## config.mk

```make
export PLATFORM = ihp-sg13g2
export DESIGN_NAME = zrb_uart_rx_os_flat
export DESIGN_NICKNAME = d
export VERILOG_FILES = /design/src/rtl/zrb_uart_pkg.sv /design/src/rtl/zrb_uart_rx_os_if.sv /design/src/rtl/zrb_uart_tick_gen.sv /design/src/rtl/zrb_uart_rx_os.sv /design/src/flat_wrapper.sv
export SDC_FILE = /design/constraint.sdc
export NUM_CORES = 1
export LEC_CHECK = 0
export BUFFER_PORTS_ARGS = -buffer_cell sg13g2_buf_2
export CAP_MARGIN = 25
export CORE_MARGIN = 25
export CORE_UTILIZATION = 50
export DETAILED_ROUTE_END_ITERATION = 8
export MAX_ROUTING_LAYER = Metal4
export PLACE_DENSITY = 0.71
export SYNTH_ARGS = -nofsm -noshare
export SYNTH_HDL_FRONTEND = slang
export SYNTH_SLANG_ARGS = --single-unit
```

## constraint.sdc

```tcl
create_clock -name clk -period 1.4 [get_ports clk]
set_input_delay 0.28 -clock clk [delete_from_list [all_inputs] [get_ports clk]]
set_output_delay 0.28 -clock clk [all_outputs]
set_load 0.02 [all_outputs]
```

## src/rtl/zrb_uart_pkg.sv

```systemverilog
// Shared definitions for the zrb UART blocks: receiver state encoding,
// parity mode constants and a parameter range check.
package zrb_uart_pkg;

    typedef enum logic [2:0] {
        ST_IDLE,
        ST_START,
        ST_DATA,
        ST_PARITY,
        ST_STOP
    } rx_state_t;

    localparam int PAR_NONE = 0;
    localparam int PAR_ODD  = 1;
    localparam int PAR_EVEN = 2;

    function automatic bit rx_params_ok(input int clk_div, input int oversample,
                                        input int data_bits, input int parity,
                                        input int stop_bits);
        return (clk_div >= 1) && (oversample >= 4) && (oversample % 2 == 0) &&
               (data_bits >= 5) && (data_bits <= 9) &&
               (parity >= PAR_NONE) && (parity <= PAR_EVEN) &&
               ((stop_bits == 1) || (stop_bits == 2));
    endfunction

endpackage

```

## src/rtl/zrb_uart_rx_os_if.sv

```systemverilog
// Received-word handshake between the UART receiver (master) and its consumer (slave).
interface zrb_uart_rx_os_if #(
    parameter int DATA_BITS = 8
);
    logic [DATA_BITS-1:0] data_out;
    logic                 data_valid;
    logic                 data_ack;
    logic                 frame_err;
    logic                 parity_err;
    logic                 overrun;

    modport master (
        output data_out, data_valid, frame_err, parity_err, overrun,
        input  data_ack
    );

    modport slave (
        input  data_out, data_valid, frame_err, parity_err, overrun,
        output data_ack
    );
endinterface

```

## src/rtl/zrb_uart_tick_gen.sv

```systemverilog
// Oversample tick divider: one-cycle tick every CLK_DIV clocks, held at zero by clear.
module zrb_uart_tick_gen #(
    parameter int CLK_DIV = 27
) (
    input  logic clk,
    input  logic reset,
    input  logic clear,
    output logic tick
);
    localparam int CW = (CLK_DIV > 1) ? $clog2(CLK_DIV) : 1;
    localparam logic [CW-1:0] LAST = CW'(CLK_DIV - 1);

    logic [CW-1:0] count;

    always_ff @(posedge clk or posedge reset) begin
        if (reset)
            count <= '0;
        else if (clear || count == LAST)
            count <= '0;
        else
            count <= count + 1'b1;
    end

    assign tick = !clear && (count == LAST);
endmodule

```

## src/rtl/zrb_uart_rx_os.sv

```systemverilog
// Oversampling UART receiver with mid-bit sampling, false-start rejection,
// frame/parity/overrun flags and a valid/ack output handshake.
module zrb_uart_rx_os
    import zrb_uart_pkg::*;
#(
    parameter int CLK_DIV    = 27,
    parameter int OVERSAMPLE = 16,
    parameter int DATA_BITS  = 8,
    parameter int PARITY     = 0,
    parameter int STOP_BITS  = 1
) (
    input  logic clk,
    input  logic reset,
    input  logic rx,
    output logic busy,
    zrb_uart_rx_os_if.master rx_if
);
    localparam int SW = $clog2(OVERSAMPLE);
    localparam int BW = $clog2(DATA_BITS + 1);
    localparam logic [SW-1:0] S_MID  = SW'(OVERSAMPLE / 2 - 1);
    localparam logic [SW-1:0] S_END  = SW'(OVERSAMPLE - 1);
    localparam logic [BW-1:0] B_LAST = BW'(DATA_BITS - 1);

    if (!rx_params_ok(CLK_DIV, OVERSAMPLE, DATA_BITS, PARITY, STOP_BITS)) begin : g_bad_params
        $error("zrb_uart_rx_os: parameter out of range");
    end

    rx_state_t            state;
    logic                 rx_m, rx_s, rx_s_d;
    logic [SW-1:0]        scnt;
    logic [BW-1:0]        bidx;
    logic                 sidx;
    logic [DATA_BITS-1:0] shreg;
    logic                 frm_bad, par_bad, done;
    logic                 tick;

    // NOTE: registers take <= so every flop samples the pre-edge value; with = the
    // chain would collapse into one stage in simulation.
    always_ff @(posedge clk or posedge reset) begin
        if (reset) begin
            rx_m   <= 1'b1;
            rx_s   <= 1'b1;
            rx_s_d <= 1'b1;
        end else begin
            rx_m   <= rx;
            rx_s   <= rx_m;
            rx_s_d <= rx_s;
        end
    end

    // Divider idles at zero so the first tick lands CLK_DIV clocks after the start edge.
    zrb_uart_tick_gen #(.CLK_DIV(CLK_DIV)) u_tick (
        .clk   (clk),
        .reset (reset),
        .clear (state == ST_IDLE),
        .tick  (tick)
    );

    always_ff @(posedge clk or posedge reset) begin
        if (reset) begin
            state   <= ST_IDLE;
            scnt    <= '0;
            bidx    <= '0;
            sidx    <= 1'b0;
            shreg   <= '0;
            frm_bad <= 1'b0;
            par_bad <= 1'b0;
            done    <= 1'b0;
        end else begin
            done <= 1'b0;
            unique case (state)
                ST_IDLE: begin
                    // Edge, not level: a line held in break cannot retrigger.
                    if (rx_s_d && !rx_s) begin
                        state   <= ST_START;
                        scnt    <= '0;
                        frm_bad <= 1'b0;
                        par_bad <= 1'b0;
                    end
                end
                ST_START: begin
                    if (tick) begin
                        if (scnt == S_MID) begin
                            scnt  <= '0;
                            bidx  <= '0;
                            state <= rx_s ? ST_IDLE : ST_DATA;
                        end else begin
                            scnt <= scnt + 1'b1;
                        end
                    end
                end
                ST_DATA: begin
                    if (tick) begin
                        if (scnt == S_END) begin
                            scnt  <= '0;
                            shreg <= {rx_s, shreg[DATA_BITS-1:1]};
                            if (bidx == B_LAST) begin
                                bidx  <= '0;
                                state <= (PARITY != PAR_NONE) ? ST_PARITY : ST_STOP;
                            end else begin
                                bidx <= bidx + 1'b1;
                            end
                        end else begin
                            scnt <= scnt + 1'b1;
                        end
                    end
                end
                ST_PARITY: begin
                    if (tick) begin
                        if (scnt == S_END) begin
                            scnt    <= '0;
                            par_bad <= (^shreg) ^ rx_s ^ (PARITY == PAR_ODD);
                            state   <= ST_STOP;
                        end else begin
                            scnt <= scnt + 1'b1;
                        end
                    end
                end
                ST_STOP: begin
                    if (tick) begin
                        if (scnt == S_END) begin
                            scnt <= '0;
                            if (!rx_s)
                                frm_bad <= 1'b1;
                            if (sidx == 1'(STOP_BITS - 1)) begin
                                sidx  <= 1'b0;
                                done  <= 1'b1;
                                state <= ST_IDLE;
                            end else begin
                                sidx <= 1'b1;
                            end
                        end else begin
                            scnt <= scnt + 1'b1;
                        end
                    end
                end
                default: state <= ST_IDLE;
            endcase
        end
    end

    // A completing frame is accepted if the holding register is free or freed this cycle.
    always_ff @(posedge clk or posedge reset) begin
        if (reset) begin
            rx_if.data_out   <= '0;
            rx_if.data_valid <= 1'b0;
            rx_if.frame_err  <= 1'b0;
            rx_if.parity_err <= 1'b0;
            rx_if.overrun    <= 1'b0;
        end else if (done) begin
            if (!rx_if.data_valid || rx_if.data_ack) begin
                rx_if.data_out   <= shreg;
                rx_if.frame_err  <= frm_bad;
                rx_if.parity_err <= par_bad;
                rx_if.data_valid <= 1'b1;
            end else begin
                rx_if.overrun <= 1'b1;
            end
        end else if (rx_if.data_ack && rx_if.data_valid) begin
            rx_if.data_valid <= 1'b0;
            rx_if.overrun    <= 1'b0;
        end
    end

    assign busy = (state != ST_IDLE);
endmodule

```

## src/flat_wrapper.sv

```systemverilog
// flat-port wrapper written by rule: the top's interface ports become plain ports
module zrb_uart_rx_os_flat import zrb_uart_pkg::*;
#(
    parameter int CLK_DIV    = 27,
    parameter int OVERSAMPLE = 16,
    parameter int DATA_BITS  = 8,
    parameter int PARITY     = 0,
    parameter int STOP_BITS  = 1
)
  (clk, reset, rx, busy, rx_if_data_out, rx_if_data_valid, rx_if_frame_err, rx_if_parity_err, rx_if_overrun, rx_if_data_ack);
  zrb_uart_rx_os_if #(.DATA_BITS(DATA_BITS)) rx_if_i ();
  input  logic clk;
  input  logic reset;
  input  logic rx;
  output logic busy;
  output wire logic [$bits(rx_if_i.data_out)-1:0] rx_if_data_out;
  output wire logic [$bits(rx_if_i.data_valid)-1:0] rx_if_data_valid;
  output wire logic [$bits(rx_if_i.frame_err)-1:0] rx_if_frame_err;
  output wire logic [$bits(rx_if_i.parity_err)-1:0] rx_if_parity_err;
  output wire logic [$bits(rx_if_i.overrun)-1:0] rx_if_overrun;
  input wire logic [$bits(rx_if_i.data_ack)-1:0] rx_if_data_ack;
  assign rx_if_data_out = rx_if_i.data_out;
  assign rx_if_data_valid = rx_if_i.data_valid;
  assign rx_if_frame_err = rx_if_i.frame_err;
  assign rx_if_parity_err = rx_if_i.parity_err;
  assign rx_if_overrun = rx_if_i.overrun;
  assign rx_if_i.data_ack = rx_if_data_ack;
  zrb_uart_rx_os #(.CLK_DIV(CLK_DIV), .OVERSAMPLE(OVERSAMPLE), .DATA_BITS(DATA_BITS), .PARITY(PARITY), .STOP_BITS(STOP_BITS)) u_core (.clk(clk), .reset(reset), .rx(rx), .busy(busy), .rx_if(rx_if_i));
endmodule
```

; After elaboration in Yosys (flattened, before gate mapping)
; Index checks and enable logic that the tools add are counted.
; Widths: inputs -> output; s select.
[classes]
mux = 44
reduce_logical = 27
bitwise = 1
n_addsub = 3
eq_ne = 23
[op_table]
columns = cell, count
row1 = $mux 4, 10
row2 = $mux 3, 11
row3 = $ne 2x1->1 const B, 11
row4 = $mux 1, 16
row5 = $pmux 3 s5, 1
row6 = $pmux 4 s3, 1
row7 = $reduce_and 11->1, 1
row8 = $reduce_and 5->1, 2
row9 = $add 4x1->4 const B, 2
row10 = $eq 4x3->1 const B, 2
row11 = $ne 2x2->1 const B, 4
row12 = $pmux 4 s2, 1
row13 = $reduce_and 4->1, 2
row14 = $reduce_bool 2->1, 4
row15 = $reduce_xor 8->1, 1
row16 = $eq 3x2->1 const B, 2
row17 = $reduce_and 2->1, 3
row18 = $reduce_and 3->1, 2
row19 = $reduce_bool 3->1, 2
row20 = $add 5x1->5 const B, 1
row21 = $eq 5x5->1 const B, 1
row22 = $mux 5, 1
row23 = $eq 4x4->1 const B, 1
row24 = $pmux 1 s2, 2
row25 = other kinds (9), 14
[totals]
input_bits = 4
wordCells = 115
reg_bits = 43

; Depth between registers and ports, before layout
; Gate-level depths: netlist of run 1.
[depth]
depth_word = 5
depth_mapped = 7
depth_no_buf = 6

; Hierarchy
; Synthesis of run 1 repeated with hierarchy kept, for this count alone.
[unflattened]
cells_unflattened = 205
area_unflattened_um2 = 3875.5
[modules_own_cells]
columns = module, area_each_um2, cells_per_inst, instances, seq_area_each_um2
row1 = zrb_uart_rx_os, 3343.9, 174, 1, 1812.6
row2 = zrb_uart_tick_gen, 531.6, 31, 1, 244.9

; Least setup slack after synthesis of run 1
; No wires, ideal clock.
[synth_path]
path_kind = register to register
startpoint = register u_core.u_tick.count[0]
endpoint = register u_core.frm_bad
setup_slack_ns = 0.273
path_buffers = 0
stages_incl_launch_ff = 6
t_required_ns = 1.283
t_arrival_ns = 1.010
path_cell_list = dfrbpq_1 -> nand3b_1 -> nor3_1 -> nand4_1 -> o21ai_1 -> a21o_1
[synth_via]
elab_chain_cells = 4
[synth_lines]
columns = item, line_no
row1 = "start, declared", zrb_uart_tick_gen.sv:13  ; logic [CW-1:0] count;
row2 = "start signal, assigned", zrb_uart_tick_gen.sv:21  ; count <= count + 1'b1;
row3 = $eq 5x5->1, zrb_uart_tick_gen.sv:24  ; assign tick = !clear && (count == LAST);
row4 = $logic_and 1x1->1, zrb_uart_tick_gen.sv:24
row5 = $ne 2x1->1 (no source line), -
row6 = $reduce_and 5->1 (no source line), -
row7 = "end signal, assigned", zrb_uart_rx_os.sv:66  ; frm_bad <= 1'b0;
row8 = "end signal, assigned", zrb_uart_rx_os.sv:77  ; frm_bad <= 1'b0;
row9 = "end signal, assigned", zrb_uart_rx_os.sv:124  ; frm_bad <= 1'b1;
row10 = "end, declared", zrb_uart_rx_os.sv:34  ; logic frm_bad, par_bad, done;
; No other way between the ends.
; A chain may end at the register's enable or synchronous reset.

; Worst setup path in the final report of run 1
[layout_path]
startpoint = register u_core.u_tick.count[2]
endpoint = register u_core.frm_bad
; The elaborated chain is that of the path after synthesis.

==> impl_table.tex, run 1 <==
\begin{tabular}{lr}
\hline
Metric & Value \\
\hline
\multicolumn{2}{l}{\textbf{Outcome}} \\
Status & complete, no violations \\
\multicolumn{2}{l}{\textbf{STA}} \\
Slew at the pin with the worst max-slew slack & 0.330 ns \\
RSZ-0062 raised after global routing & yes \\
Final worst path period need & 1.30 ns \\
Max Fclk & 767 MHz \\
Worst hold margin & 0.160 ns \\
Final setup violation count & 0 \\
Final count of pins violating max slew & 0 \\
Max-fanout violation count & 0 \\
Crit share post-route & 93.1\% \\
Max-slew headroom at the worst pin & 86.8\% \\
Fin Clk Skew & 0.00698 ns \\
Final hold violation count & 0 \\
\multicolumn{2}{l}{\textbf{Worst setup path}} \\
Classification of the worst setup path & flip-flop to flip-flop \\
Critical Path Max Stage Delay & 0.25 ns \\
Worst reg2reg path depth & 6 \\
Endpoint kind of the worst setup timing path & flip-flop \\
Startpoint types & flip-flop \\
Endpoint required time on the critical path & 1.51 ns \\
Crit path depth & 6 \\
Data arrival time at the worst-slack endpoint & 1.41 ns \\
Max Fanout on Critical Path & 6 \\
CP delay by family, top & simple AND/OR/NAND/NOR gates \\
Sum of buffers and inverters on the critical path & 1 \\
Crit-path cells & nand2b\_1 -> nor3\_1 -> nand4\_1 -> buf\_2 -> o21ai\_1 -> a21o\_1 \\
Cell with the largest stage delay on the worst path & nor3\_1 \\
\multicolumn{2}{l}{\textbf{Final layout}} \\
Leading cell type in the layout, fill and taps excluded & dfrbpq\_1 \\
Antenna Diode Count & 0 \\
Final standard cell area without fillers & 0.00405 mm2 \\
Ratio of cells with drive above 1 in the final layout & 12.8\% \\
Most frequent cells in the layout & dfrbpq\_1 (42), buf\_1 (19), nor2\_1 (18), buf\_2 (18) \\
Area Growth Syn to Fin & 11.7\% \\
Final net count & 242 \\
\multicolumn{2}{l}{\textbf{Logic synthesis}} \\
Cell Area, Synth & 0.00362 mm2 \\
Cells taking the most area after synthesis & dfrbpq\_1 (57\%), mux2\_1 (8.5\%), o21ai\_1 (4.3\%) \\
Number of unique standard cell types used by synthesis & 26 \\
Share of the synthesized area in the top cell type & 56.8\% \\
Cell count after synthesis & 195 \\
Avg Cell Area, Syn & 18.6 um2 \\
Warnings, synthesis & 1 \\
Number of nets in the synthesized netlist & 199 \\
Yosys top cell by area & dfrbpq\_1 \\
Part of the Yosys area used for sequential elements & 56.8\% \\
FF+latch count, synth & 42 \\
\multicolumn{2}{l}{\textbf{Clock tree}} \\
Clock tree sinks & 42 \\
Root Buffer Master & buf\_4 \\
CTS Buffer Depth & 2 \\
Clock tree from TritonCTS & done \\
Number of H-tree levels & 3 \\
Worst-skew pair later-pin latency & 0.23 ns \\
Count of hold-fix buffers inserted at cts & 0 \\
Number of buffers inserted during clock tree synthesis & 9 \\
Clock input transition at the sequential cells of the worst setup and hold paths & 0.04 ns \\
\multicolumn{2}{l}{\textbf{Placed design}} \\
Weighted congestion reported at the end of routability-driven placement & 0.628 \\
Post-DP HPWL & 4050 um \\
Total cell area at the placement stage & 0.00386 mm2 \\
Number of input and output port buffers inserted & 16 \\
\multicolumn{2}{l}{\textbf{Global routing}} \\
Pin count of the biggest net entering global routing & 9 \\
Antenna violations before repair & 0 \\
Aggregate global-route resource usage & 6.03\% \\
Wire length of the first global-routing pass & 8810 um \\
Number of global-route vias before repair & 1513 \\
Grt ovf & 0 \\
\multicolumn{2}{l}{\textbf{Die}} \\
Number of well-tap cells placed & 0 \\
Placeable core region & 0.00703 mm2 \\
Die height & 135 um \\
Die area & 0.0183 mm2 \\
Initial standard-cell utilization of the core & 51.6\% \\
Die W & 135 um \\
Number of core rows & 22 \\
Number of top-level pins & 17 \\
\multicolumn{2}{l}{\textbf{Power and ir drop}} \\
Leakage & 204 nW \\
Ratio of total power to cell area & 622 mW/mm2 \\
Peak ir drop on the vdd network & 9.33 mV \\
\multicolumn{2}{l}{\textbf{Route}} \\
Residual DRC count & 0 \\
Overall via count from detail\_route & 1470 \\
Via/cell ratio & 6.07 \\
Wire per inst & 21.9 um \\
Detailed router's first-iteration violation count & 80 \\
Initial DRT Pass Iterations & 4 \\
Post-route antenna net violation count & 0 \\
Final wirelength & 5300 um \\
\multicolumn{2}{l}{\textbf{Min path}} \\
Number of stages on the worst hold path & 2 \\
Class of the tightest hold or removal check & input pin to flip-flop \\
\multicolumn{2}{l}{\textbf{Flow run}} \\
Max Cap Violations & 0 \\
\hline
\end{tabular}
==> power by group <==
group	switching (mW)	internal [mW]
Sequential	0.0519	1.73
Combinational	0.126	0.0968
Clock	0.268	0.249
==> worst paths after layout <==
| path | from | end | slack, ns |
|---|---|---|---|
| setup / recovery | u_core.u_tick.count[2] | u_core.frm_bad | 0.1 |
| hold / removal | rx | u_core.rx_m | 0.16 |
| setup reg to reg | u_core.u_tick.count[2] | u_core.frm_bad | 0.1 |
| hold reg to reg | u_core.rx_m | u_core.rx_s | 0.20 |
| max in group asynchronous | reset | u_core.state[2] | 0.73 |
| min in group asynchronous | reset | u_core.done | 0.37 |
==> stage by stage <==
step	setup TNS (ns)	utilization, %	instances	power (mW)	setup WS [ns]
4_1_cts	0	57.3	241	2.53	0.107
3_5_place_dp	0	55.0	226	2.02	0.134
2_1_floorplan	0	-	195	1.96	0.180
6_report	0	57.6	242	2.52	0.0969
5_1_grt	-0.0314	57.6	242	2.62	-0.0314
3_3_place_gp	0	55.0	226	2.01	0.156
==> cells in the mapped netlist <==
cell      number
dfrbpq_1      42
nor2_1        18
mux2_1        17
o21ai_1       17
nand2_1       15
nand2b_1      12
nor3_1        11
inv_1         10
nand3_1        8
xnor2_1        8
a21oi_1        7
a21o_1         4
buf_1          3
nand3b_1       3
nand4_1        3
xor2_1         3
a221oi_1       2
a22oi_1        2
and2_1         2
buf_4          2
and4_1         1
inv_2          1
nor2_2         1
nor2b_1        1
nor4_1         1
or2_2          1
==> routing by layer <==
| metal | track usage (%) | vias up | routed length [um] |
|---|---|---|---|
| Metal5 | - | - | 0 |
| Metal4 | 0 | 0 | 80 |
| Metal3 | 7.07 | 23 | 2460 |
| Metal2 | 10.7 | 653 | 2760 |
| Metal1 | - | 794 | - |
==> flip-flops by register name, summed over array words and instances, names as in the netlist, 3 cells and up <==
signal and flops:
u_core.scnt 4, u_core.state 3, u_core.bidx 4, u_core.shreg 8, u_core.rx_if.data_out 8, u_core.u_tick.count 5
==> layout make-up <==
| class | count | area [um2] |
|---|---|---|
| fillers | 374 | 2980 |
| flip-flops and latches | 42 | 2060 |
| multi-input cells | 137 | 1460 |
| repair buffers | 37 | 301 |
| clock buffers | 9 | 131 |
| inverters | 11 | 61.7 |
| clock inverters | 6 | 32.7 |
==> what timing repair did <==
item | in CTS | in global routing
setup endpoints to repair | 0 | 2
gates resized for setup | 0 | 1
setup buffers | 0 | 1
==> worst register-to-register path: stages, from the launching register on <==
cell      delay, ns
dfrbpq_1       0.22
nand2b_1       0.22
nor3_1         0.25
nand4_1        0.17
buf_2          0.12
o21ai_1        0.10
a21o_1         0.12
==> logic make-up after synthesis <==
family,after synthesis,synth area share (%)
buf+inv,16,3.10
xor+xnor,11,4.41
mux,17,8.51
simple gates,77,18.4
compound gates,32,8.81
flops,42,56.8
(Power assumes the default switching activity.)
==> run 2: changes to the inputs <==
==> constraint.sdc (replaced) <==
create_clock -name clk -period 1.7 [get_ports clk]
set_input_delay 0.34 -clock clk [delete_from_list [all_inputs] [get_ports clk]]
set_output_delay 0.34 -clock clk [all_outputs]
set_load 0.02 [all_outputs]
==> run 2 against run 1 <==
  * Clock skew decreased by 0.0030 ns
  * Clock power shrank 17%
  * Register-to-register slack better by 0.23 ns
  * Worst hold slack improved by 0.037 ns
==> impl_table.tex, run 2 (same netlist as run 1, synthesis figures left out) <==
\begin{tabular}{lr}
\hline
Metric & Value \\
\hline
\multicolumn{2}{l}{\textbf{Final layout}} \\
Largest registers & u\_core.rx\_if.data\_out x8, u\_core.shreg x8, u\_core.u\_tick.count x5 (unchanged) \\
Final net count & 235 (was 242) \\
Most frequent cells in the layout & dfrbpq\_1 (42), nor2\_1 (18), o21ai\_1 (17), mux2\_1 (17), buf\_2 (17) (was dfrbpq\_1 (42), buf\_1 (19), nor2\_1 (18), buf\_2 (18)) \\
Ratio of cells with drive above 1 in the final layout & 12.3\% (was 12.8\%) \\
Final standard cell area without fillers & 0.00398 mm2 (was 0.00405 mm2) \\
Area Growth Syn to Fin & 9.96\% (was 11.7\%) \\
Antenna Diode Count & 0 (unchanged) \\
Post-Layout Cell Count & 235 (was 242) \\
Leading cell type in the layout, fill and taps excluded & dfrbpq\_1 (unchanged) \\
\multicolumn{2}{l}{\textbf{Outcome}} \\
Status & complete, no violations (unchanged) \\
\multicolumn{2}{l}{\textbf{STA}} \\
Final hold violation count & 0 (unchanged) \\
Max-fanout violation count & 0 (unchanged) \\
RSZ-0062 raised after global routing & no (was yes) \\
Max-slew headroom at the worst pin & 87.1\% (was 86.8\%) \\
Slew at the pin with the worst max-slew slack & 0.323 ns (was 0.330 ns) \\
Final setup violation count & 0 (unchanged) \\
Final worst path period need & 1.48 ns \\
Max Fclk & 674 MHz \\
Setup slack after layout & 0.216 ns (was 0.0969 ns) \\
Fin Clk Skew & 0.00400 ns (was 0.00698 ns) \\
Final count of pins violating max slew & 0 (unchanged) \\
Final-layout setup total negative slack & 0 ns (unchanged) \\
Crit share post-route & 87.3\% \\
\multicolumn{2}{l}{\textbf{Die}} \\
Die W & 135 um (unchanged) \\
Die height & 135 um (unchanged) \\
Die area & 0.0183 mm2 (unchanged) \\
Placeable core region & 0.00703 mm2 (unchanged) \\
Number of well-tap cells placed & 0 (unchanged) \\
Number of top-level pins & 17 (unchanged) \\
Number of core rows & 22 (unchanged) \\
Initial standard-cell utilization of the core & 51.6\% (unchanged) \\
\multicolumn{2}{l}{\textbf{Route}} \\
Final wirelength & 5230 um (was 5300 um) \\
Wire per inst & 22.3 um (was 21.9 um) \\
Via/cell ratio & 5.90 (was 6.07) \\
Residual DRC count & 0 (unchanged) \\
Post-route antenna net violation count & 0 (unchanged) \\
Overall via count from detail\_route & 1387 (was 1470) \\
Detailed router's first-iteration violation count & 76 (was 80) \\
Initial DRT Pass Iterations & 4 (unchanged) \\
\multicolumn{2}{l}{\textbf{Global routing}} \\
Pin count of the biggest net entering global routing & 9 (unchanged) \\
Antenna violations before repair & 0 (unchanged) \\
Wire length of the first global-routing pass & 8800 um (was 8810 um) \\
Aggregate global-route resource usage & 6.03\% (about the same) \\
Grt ovf & 0 (unchanged) \\
Number of global-route vias before repair & 1483 (was 1513) \\
\multicolumn{2}{l}{\textbf{Worst setup path}} \\
Crit-path cells & or2\_2 -> nor2\_1 -> inv\_2 -> buf\_2 (was nand2b\_1 -> nor3\_1 -> nand4\_1 -> buf\_2 -> o21ai\_1 -> a21o\_1) \\
Data arrival time at the worst-slack endpoint & 1.14 ns (was 1.41 ns) \\
Endpoint kind of the worst setup timing path & primary output (was flip-flop) \\
Startpoint types & flip-flop (unchanged) \\
Max Fanout on Critical Path & 7 (was 6) \\
Critical Path Max Stage Delay & 0.23 ns (was 0.25 ns) \\
Classification of the worst setup path & flip-flop to primary output (was flip-flop to flip-flop) \\
Endpoint required time on the critical path & 1.36 ns (was 1.51 ns) \\
Cell with the largest stage delay on the worst path & dfrbpq\_1 (was nor3\_1) \\
\multicolumn{2}{l}{\textbf{Clock tree}} \\
Clock tree sinks & 42 (unchanged) \\
Clock input transition at the sequential cells of the worst setup and hold paths & 0.05 ns (was 0.04 ns) \\
Post-CTS resize count & 0 (unchanged) \\
Clock tree from TritonCTS & done (unchanged) \\
Root Buffer Master & buf\_4 (unchanged) \\
Number of buffers inserted during clock tree synthesis & 9 (unchanged) \\
Post-CTS setup-driven buffer insertion count & 0 (unchanged) \\
Number of H-tree levels & 3 (unchanged) \\
Worst-skew pair later-pin latency & 0.23 ns (about the same) \\
CTS Buffer Depth & 2 (unchanged) \\
Count of hold-fix buffers inserted at cts & 0 (unchanged) \\
\multicolumn{2}{l}{\textbf{Placed design}} \\
Number of input and output port buffers inserted & 16 (unchanged) \\
Total cell area at the placement stage & 0.00382 mm2 (was 0.00386 mm2) \\
Post-DP HPWL & 3900 um (was 4050 um) \\
Weighted congestion reported at the end of routability-driven placement & 0.624 (was 0.628) \\
Setup slack after placement & 0.341 ns (was 0.134 ns) \\
Cell count after placement & 220 (was 226) \\
\multicolumn{2}{l}{\textbf{Flow run}} \\
Max Cap Violations & 0 (unchanged) \\
\multicolumn{2}{l}{\textbf{Power and ir drop}} \\
Ratio of total power to cell area & 520 mW/mm2 (was 622 mW/mm2) \\
Leakage & 208 nW (was 204 nW) \\
Peak ir drop on the vdd network & 6.19 mV (was 9.33 mV) \\
\multicolumn{2}{l}{\textbf{Min path}} \\
Class of the tightest hold or removal check & flip-flop to flip-flop (was input pin to flip-flop) \\
\hline
\end{tabular}
run 2: cell types whose count changed in the layout (fill, tap and decap cells not counted), sizes merged:
cell  change
buf       -7
run 2: final timing paths:
| kind | startpoint | endpoint | slack (ns) | depth (start not counted) |
|---|---|---|---|---|
| setup / recovery | u_core.state[1] | busy | 0.22 | 4 |
| hold / removal | u_core.rx_m | u_core.rx_s | 0.20 | 0 |
| setup reg to reg | u_core.u_tick.count[0] | u_core.shreg[4] | 0.33 | 5 |
| hold reg to reg | u_core.rx_m | u_core.rx_s | 0.20 | 0 |
| max in group asynchronous | reset | u_core.shreg[1] | 0.84 | 4 |
| min in group asynchronous | reset | u_core.rx_if.data_valid | 0.45 | 2 |
run 2: layout make-up:
type,count,area (um2)
multi-input combinational,137,1450
clock buffer,9,131
sequential,42,2060
fill,380,3040
inverter,11,61.7
clock inverter,6,32.7
timing repair buffer,30,249
run 2: layer usage:
layer / vias up / global-route usage, % / wire, um
Metal1: 778 / - / -
Metal2: 603 / 10.6 / 2850
Metal3: 6 / 7.17 / 2370
Metal4: 0 / 0 / 15
Metal5: - / - / 0
run 2: power breakdown:
| part | internal [mW] | switching [mW] | total (mW) |
|---|---|---|---|
| Sequential | 1.42 | 0.0548 | 1.48 |
| Combinational | 0.0740 | 0.0914 | 0.165 |
| Clock | 0.205 | 0.224 | 0.429 |
run 2: stage by stage:
stage	hold slack [ns]	utilization (%)	power [mW]
floorplan	0.184	-	1.61
global placement	0.184	54.4	1.65
detailed placement	0.185	54.4	1.66
CTS	0.197	56.7	2.08
global route	0.194	56.7	2.15
finish	0.197	56.7	2.07
run 2: worst max-delay path, delay by kind of cell (launching register included):
| family | cells | cell delay [ns] |
|---|---|---|
| buffers and inverters | 2 | 0.28 |
| DFF | 1 | 0.23 |
| and+or+nand+nor | 2 | 0.41 |
==> run 3: changes to the inputs <==
==> constraint.sdc (replaced) <==
create_clock -name clk -period 1.5 [get_ports clk]
set_input_delay 0.3 -clock clk [delete_from_list [all_inputs] [get_ports clk]]
set_output_delay 0.3 -clock clk [all_outputs]
set_load 0.02 [all_outputs]
==> run 3 against run 2 <==
  * Sequential cell count stayed put
  * Via count is 3.8% higher
  * Critical path type is now flip-flop to flip-flop
  * Register-to-register slack worse by 0.18 ns
  * Largest power group unchanged
  * Clock skew is 0.00057 ns lower
  * Critical endpoint is now u_core.bidx[2]
  * Worst hold slack worse by 0.017 ns
  * Combinational power is 14% higher
==> impl_table.tex, run 3 (same netlist as run 1, synthesis figures left out) <==
\begin{tabular}{lr}
\hline
Metric & Value \\
\hline
\multicolumn{2}{l}{\textbf{Route}} \\
Via/cell ratio & 6.10 (was 5.90) \\
Detailed router's first-iteration violation count & 64 (was 76) \\
Post-route antenna net violation count & 0 (unchanged) \\
Overall via count from detail\_route & 1440 (was 1387) \\
Initial DRT Pass Iterations & 4 (unchanged) \\
Final wirelength & 5120 um (was 5230 um) \\
Metal4 Routed Length & 47 um (was 15 um) \\
Wire per inst & 21.7 um (was 22.3 um) \\
Metal2 layer wirelength in the final routing & 2720 um (was 2850 um) \\
Residual DRC count & 0 (unchanged) \\
Metal3 routed WL & 2350 um (was 2370 um) \\
\multicolumn{2}{l}{\textbf{Final layout}} \\
Final standard cell area without fillers & 0.00402 mm2 (was 0.00398 mm2) \\
Most frequent cells in the layout & dfrbpq\_1 (42), buf\_2 (19), nor2\_1 (17), o21ai\_1 (17), mux2\_1 (17) (was dfrbpq\_1 (42), nor2\_1 (18), o21ai\_1 (17), mux2\_1 (17), buf\_2 (17)) \\
Antenna Diode Count & 0 (unchanged) \\
Leading cell type in the layout, fill and taps excluded & dfrbpq\_1 (unchanged) \\
Largest registers & u\_core.rx\_if.data\_out x8, u\_core.shreg x8, u\_core.u\_tick.count x5 (unchanged) \\
Number of fill cells & 373 (was 380) \\
Ratio of cells with drive above 1 in the final layout & 14.0\% (was 12.3\%) \\
Post-Layout Cell Count & 236 (was 235) \\
Share of the core filled with cells & 57.2\% (was 56.7\%) \\
Final net count & 236 (was 235) \\
Area Growth Syn to Fin & 10.8\% (was 9.96\%) \\
\multicolumn{2}{l}{\textbf{STA}} \\
Max-fanout violation count & 0 (unchanged) \\
Final-layout setup total negative slack & 0 ns (unchanged) \\
Setup slack after layout & 0.153 ns (was 0.216 ns) \\
RSZ-0062 raised after global routing & no (unchanged) \\
Max-slew headroom at the worst pin & 86.9\% (was 87.1\%) \\
Final setup violation count & 0 (unchanged) \\
Max Fclk & 743 MHz \\
Worst hold margin & 0.179 ns (was 0.197 ns) \\
Fin Clk Skew & 0.00343 ns (was 0.00400 ns) \\
Final hold violation count & 0 (unchanged) \\
Slew at the pin with the worst max-slew slack & 0.328 ns (was 0.323 ns) \\
Final worst path period need & 1.35 ns \\
Crit share post-route & 89.8\% \\
Final count of pins violating max slew & 0 (unchanged) \\
\multicolumn{2}{l}{\textbf{Die}} \\
Number of core rows & 22 (unchanged) \\
Number of well-tap cells placed & 0 (unchanged) \\
Die area & 0.0183 mm2 (unchanged) \\
Die W & 135 um (unchanged) \\
Die height & 135 um (unchanged) \\
Initial standard-cell utilization of the core & 51.6\% (unchanged) \\
Number of top-level pins & 17 (unchanged) \\
Placeable core region & 0.00703 mm2 (unchanged) \\
\multicolumn{2}{l}{\textbf{Clock tree}} \\
Post-CTS setup-driven buffer insertion count & 0 (unchanged) \\
Number of H-tree levels & 3 (unchanged) \\
Clock input transition at the sequential cells of the worst setup and hold paths & 0.04 ns (was 0.05 ns) \\
CTS Buffer Depth & 2 (unchanged) \\
Worst-skew pair later-pin latency & 0.22 ns (was 0.23 ns) \\
Clock tree sinks & 42 (unchanged) \\
Post-CTS resize count & 0 (unchanged) \\
Clock tree from TritonCTS & done (unchanged) \\
Count of hold-fix buffers inserted at cts & 0 (unchanged) \\
Number of buffers inserted during clock tree synthesis & 9 (unchanged) \\
Root Buffer Master & buf\_4 (unchanged) \\
\multicolumn{2}{l}{\textbf{Worst setup path}} \\
Slack of the worst reg-to-reg path & 0.15 ns (was 0.33 ns) \\
Startpoint types & flip-flop (unchanged) \\
Endpoint required time on the critical path & 1.61 ns (was 1.36 ns) \\
Start of the worst register-to-register path & u\_core.u\_tick.count[1] (was u\_core.u\_tick.count[0]) \\
Worst reg2reg path depth & 5 (unchanged) \\
Critical Path Max Stage Delay & 0.28 ns (was 0.23 ns) \\
Crit-path cells & nand3b\_1 -> nor4\_1 -> nand3b\_1 -> a21o\_1 -> a21o\_1 (was or2\_2 -> nor2\_1 -> inv\_2 -> buf\_2) \\
Max Fanout on Critical Path & 6 (was 7) \\
Startpoint of the worst setup timing path & u\_core.u\_tick.count[1] (was u\_core.state[1]) \\
Endpoint kind of the worst setup timing path & flip-flop (was primary output) \\
Crit path depth & 5 (was 4) \\
Sum of buffers and inverters on the critical path & 0 (was 2) \\
Classification of the worst setup path & flip-flop to flip-flop (was flip-flop to primary output) \\
Data arrival time at the worst-slack endpoint & 1.46 ns (was 1.14 ns) \\
Terminus of the critical flop-to-flop path & u\_core.bidx[2] (was u\_core.shreg[4]) \\
CP delay by family, top & simple AND/OR/NAND/NOR gates (unchanged) \\
Cell with the largest stage delay on the worst path & nor4\_1 (was dfrbpq\_1) \\
Destination of the critical timing path & u\_core.bidx[2] (was busy) \\
\multicolumn{2}{l}{\textbf{Placed design}} \\
Cell count after placement & 221 (was 220) \\
Setup slack after placement & 0.186 ns (was 0.341 ns) \\
Total cell area at the placement stage & 0.00385 mm2 (was 0.00382 mm2) \\
Number of input and output port buffers inserted & 16 (unchanged) \\
Post-DP HPWL & 3840 um (was 3900 um) \\
Weighted congestion reported at the end of routability-driven placement & 0.626 (was 0.624) \\
\multicolumn{2}{l}{\textbf{Global routing}} \\
Layer with the highest usage after global routing & Metal2 (unchanged) \\
Pin count of the biggest net entering global routing & 9 (unchanged) \\
Wire length of the first global-routing pass & 8570 um (was 8800 um) \\
Metal2 Usage GRT & 10.6\% (about the same) \\
Metal3 GRT Util & 6.63\% (was 7.17\%) \\
Metal4 usage & 0\% (unchanged) \\
Grt ovf & 0 (unchanged) \\
Number of global-route vias before repair & 1442 (was 1483) \\
Antenna violations before repair & 0 (unchanged) \\
Aggregate global-route resource usage & 5.84\% (was 6.03\%) \\
\multicolumn{2}{l}{\textbf{Power and ir drop}} \\
Fraction of power consumed by combinational cells & 8.0\% (about the same) \\
Leakage & 209 nW (was 208 nW) \\
Ratio of total power to cell area & 584 mW/mm2 (was 520 mW/mm2) \\
Peak ir drop on the vdd network & 3.60 mV (was 6.19 mV) \\
Net switching power of the design & 0.413 mW (was 0.370 mW) \\
Final Total Pwr & 2.34 mW (was 2.07 mW) \\
Register share of total power & 71.4\% (was 71.3\%) \\
Sw Ratio & 17.6\% (was 17.9\%) \\
Clock power frac & 20.6\% (was 20.7\%) \\
Internal & 1.93 mW (was 1.70 mW) \\
\multicolumn{2}{l}{\textbf{Outcome}} \\
Status & complete, no violations (unchanged) \\
\multicolumn{2}{l}{\textbf{Min path}} \\
Class of the tightest hold or removal check & input pin to flip-flop (was flip-flop to flip-flop) \\
\multicolumn{2}{l}{\textbf{Flow run}} \\
Max Cap Violations & 0 (unchanged) \\
\hline
\end{tabular}
[run 3: cell types whose count changed in the layout (fill, tap and decap cells not counted)]
cell,change
nor2_1,-1
nor2_2,+1
buf_8,+1
buf_2,+2
buf_1,-2
[run 3: final cells by class]
type                    instances  area, um2  share of cell area [%]
clock buffers                   9        131                    3.25
clock inverters                 6       32.7                   0.813
inverters                      11       61.7                    1.54
multi-input cells             137       1460                    36.3
flip-flops and latches         42       2060                    51.2
repair buffers                 31        276                    6.87
[run 3: how the worst min path moves through the flow]
stage / from / endpoint / cells after the start
final: rx / u_core.rx_m / 2
after global routing: rx / u_core.rx_m / 2
after CTS: rx / u_core.rx_m / 2
after detailed placement: u_core.rx_m / u_core.rx_s / 0
after global placement: u_core.rx_m / u_core.rx_s / 0
after floorplan: u_core.rx_m / u_core.rx_s / 0
[run 3: power groups by stage]
stage / clock (mW) / combinational [mW] / sequential [mW]
6_report: 0.483 / 0.188 / 1.67
2_1_floorplan: 0 / 0.150 / 1.67
4_1_cts: 0.497 / 0.187 / 1.67
3_5_place_dp: 0 / 0.188 / 1.69
5_1_grt: 0.543 / 0.208 / 1.68
3_3_place_gp: 0 / 0.184 / 1.69
[run 3: metal layers]
metal   vias up  part of all wire [%]
Metal1      784                     -
Metal2      644                    53
Metal3       12                    46
Metal4        0                  0.92
Metal5        -                     0
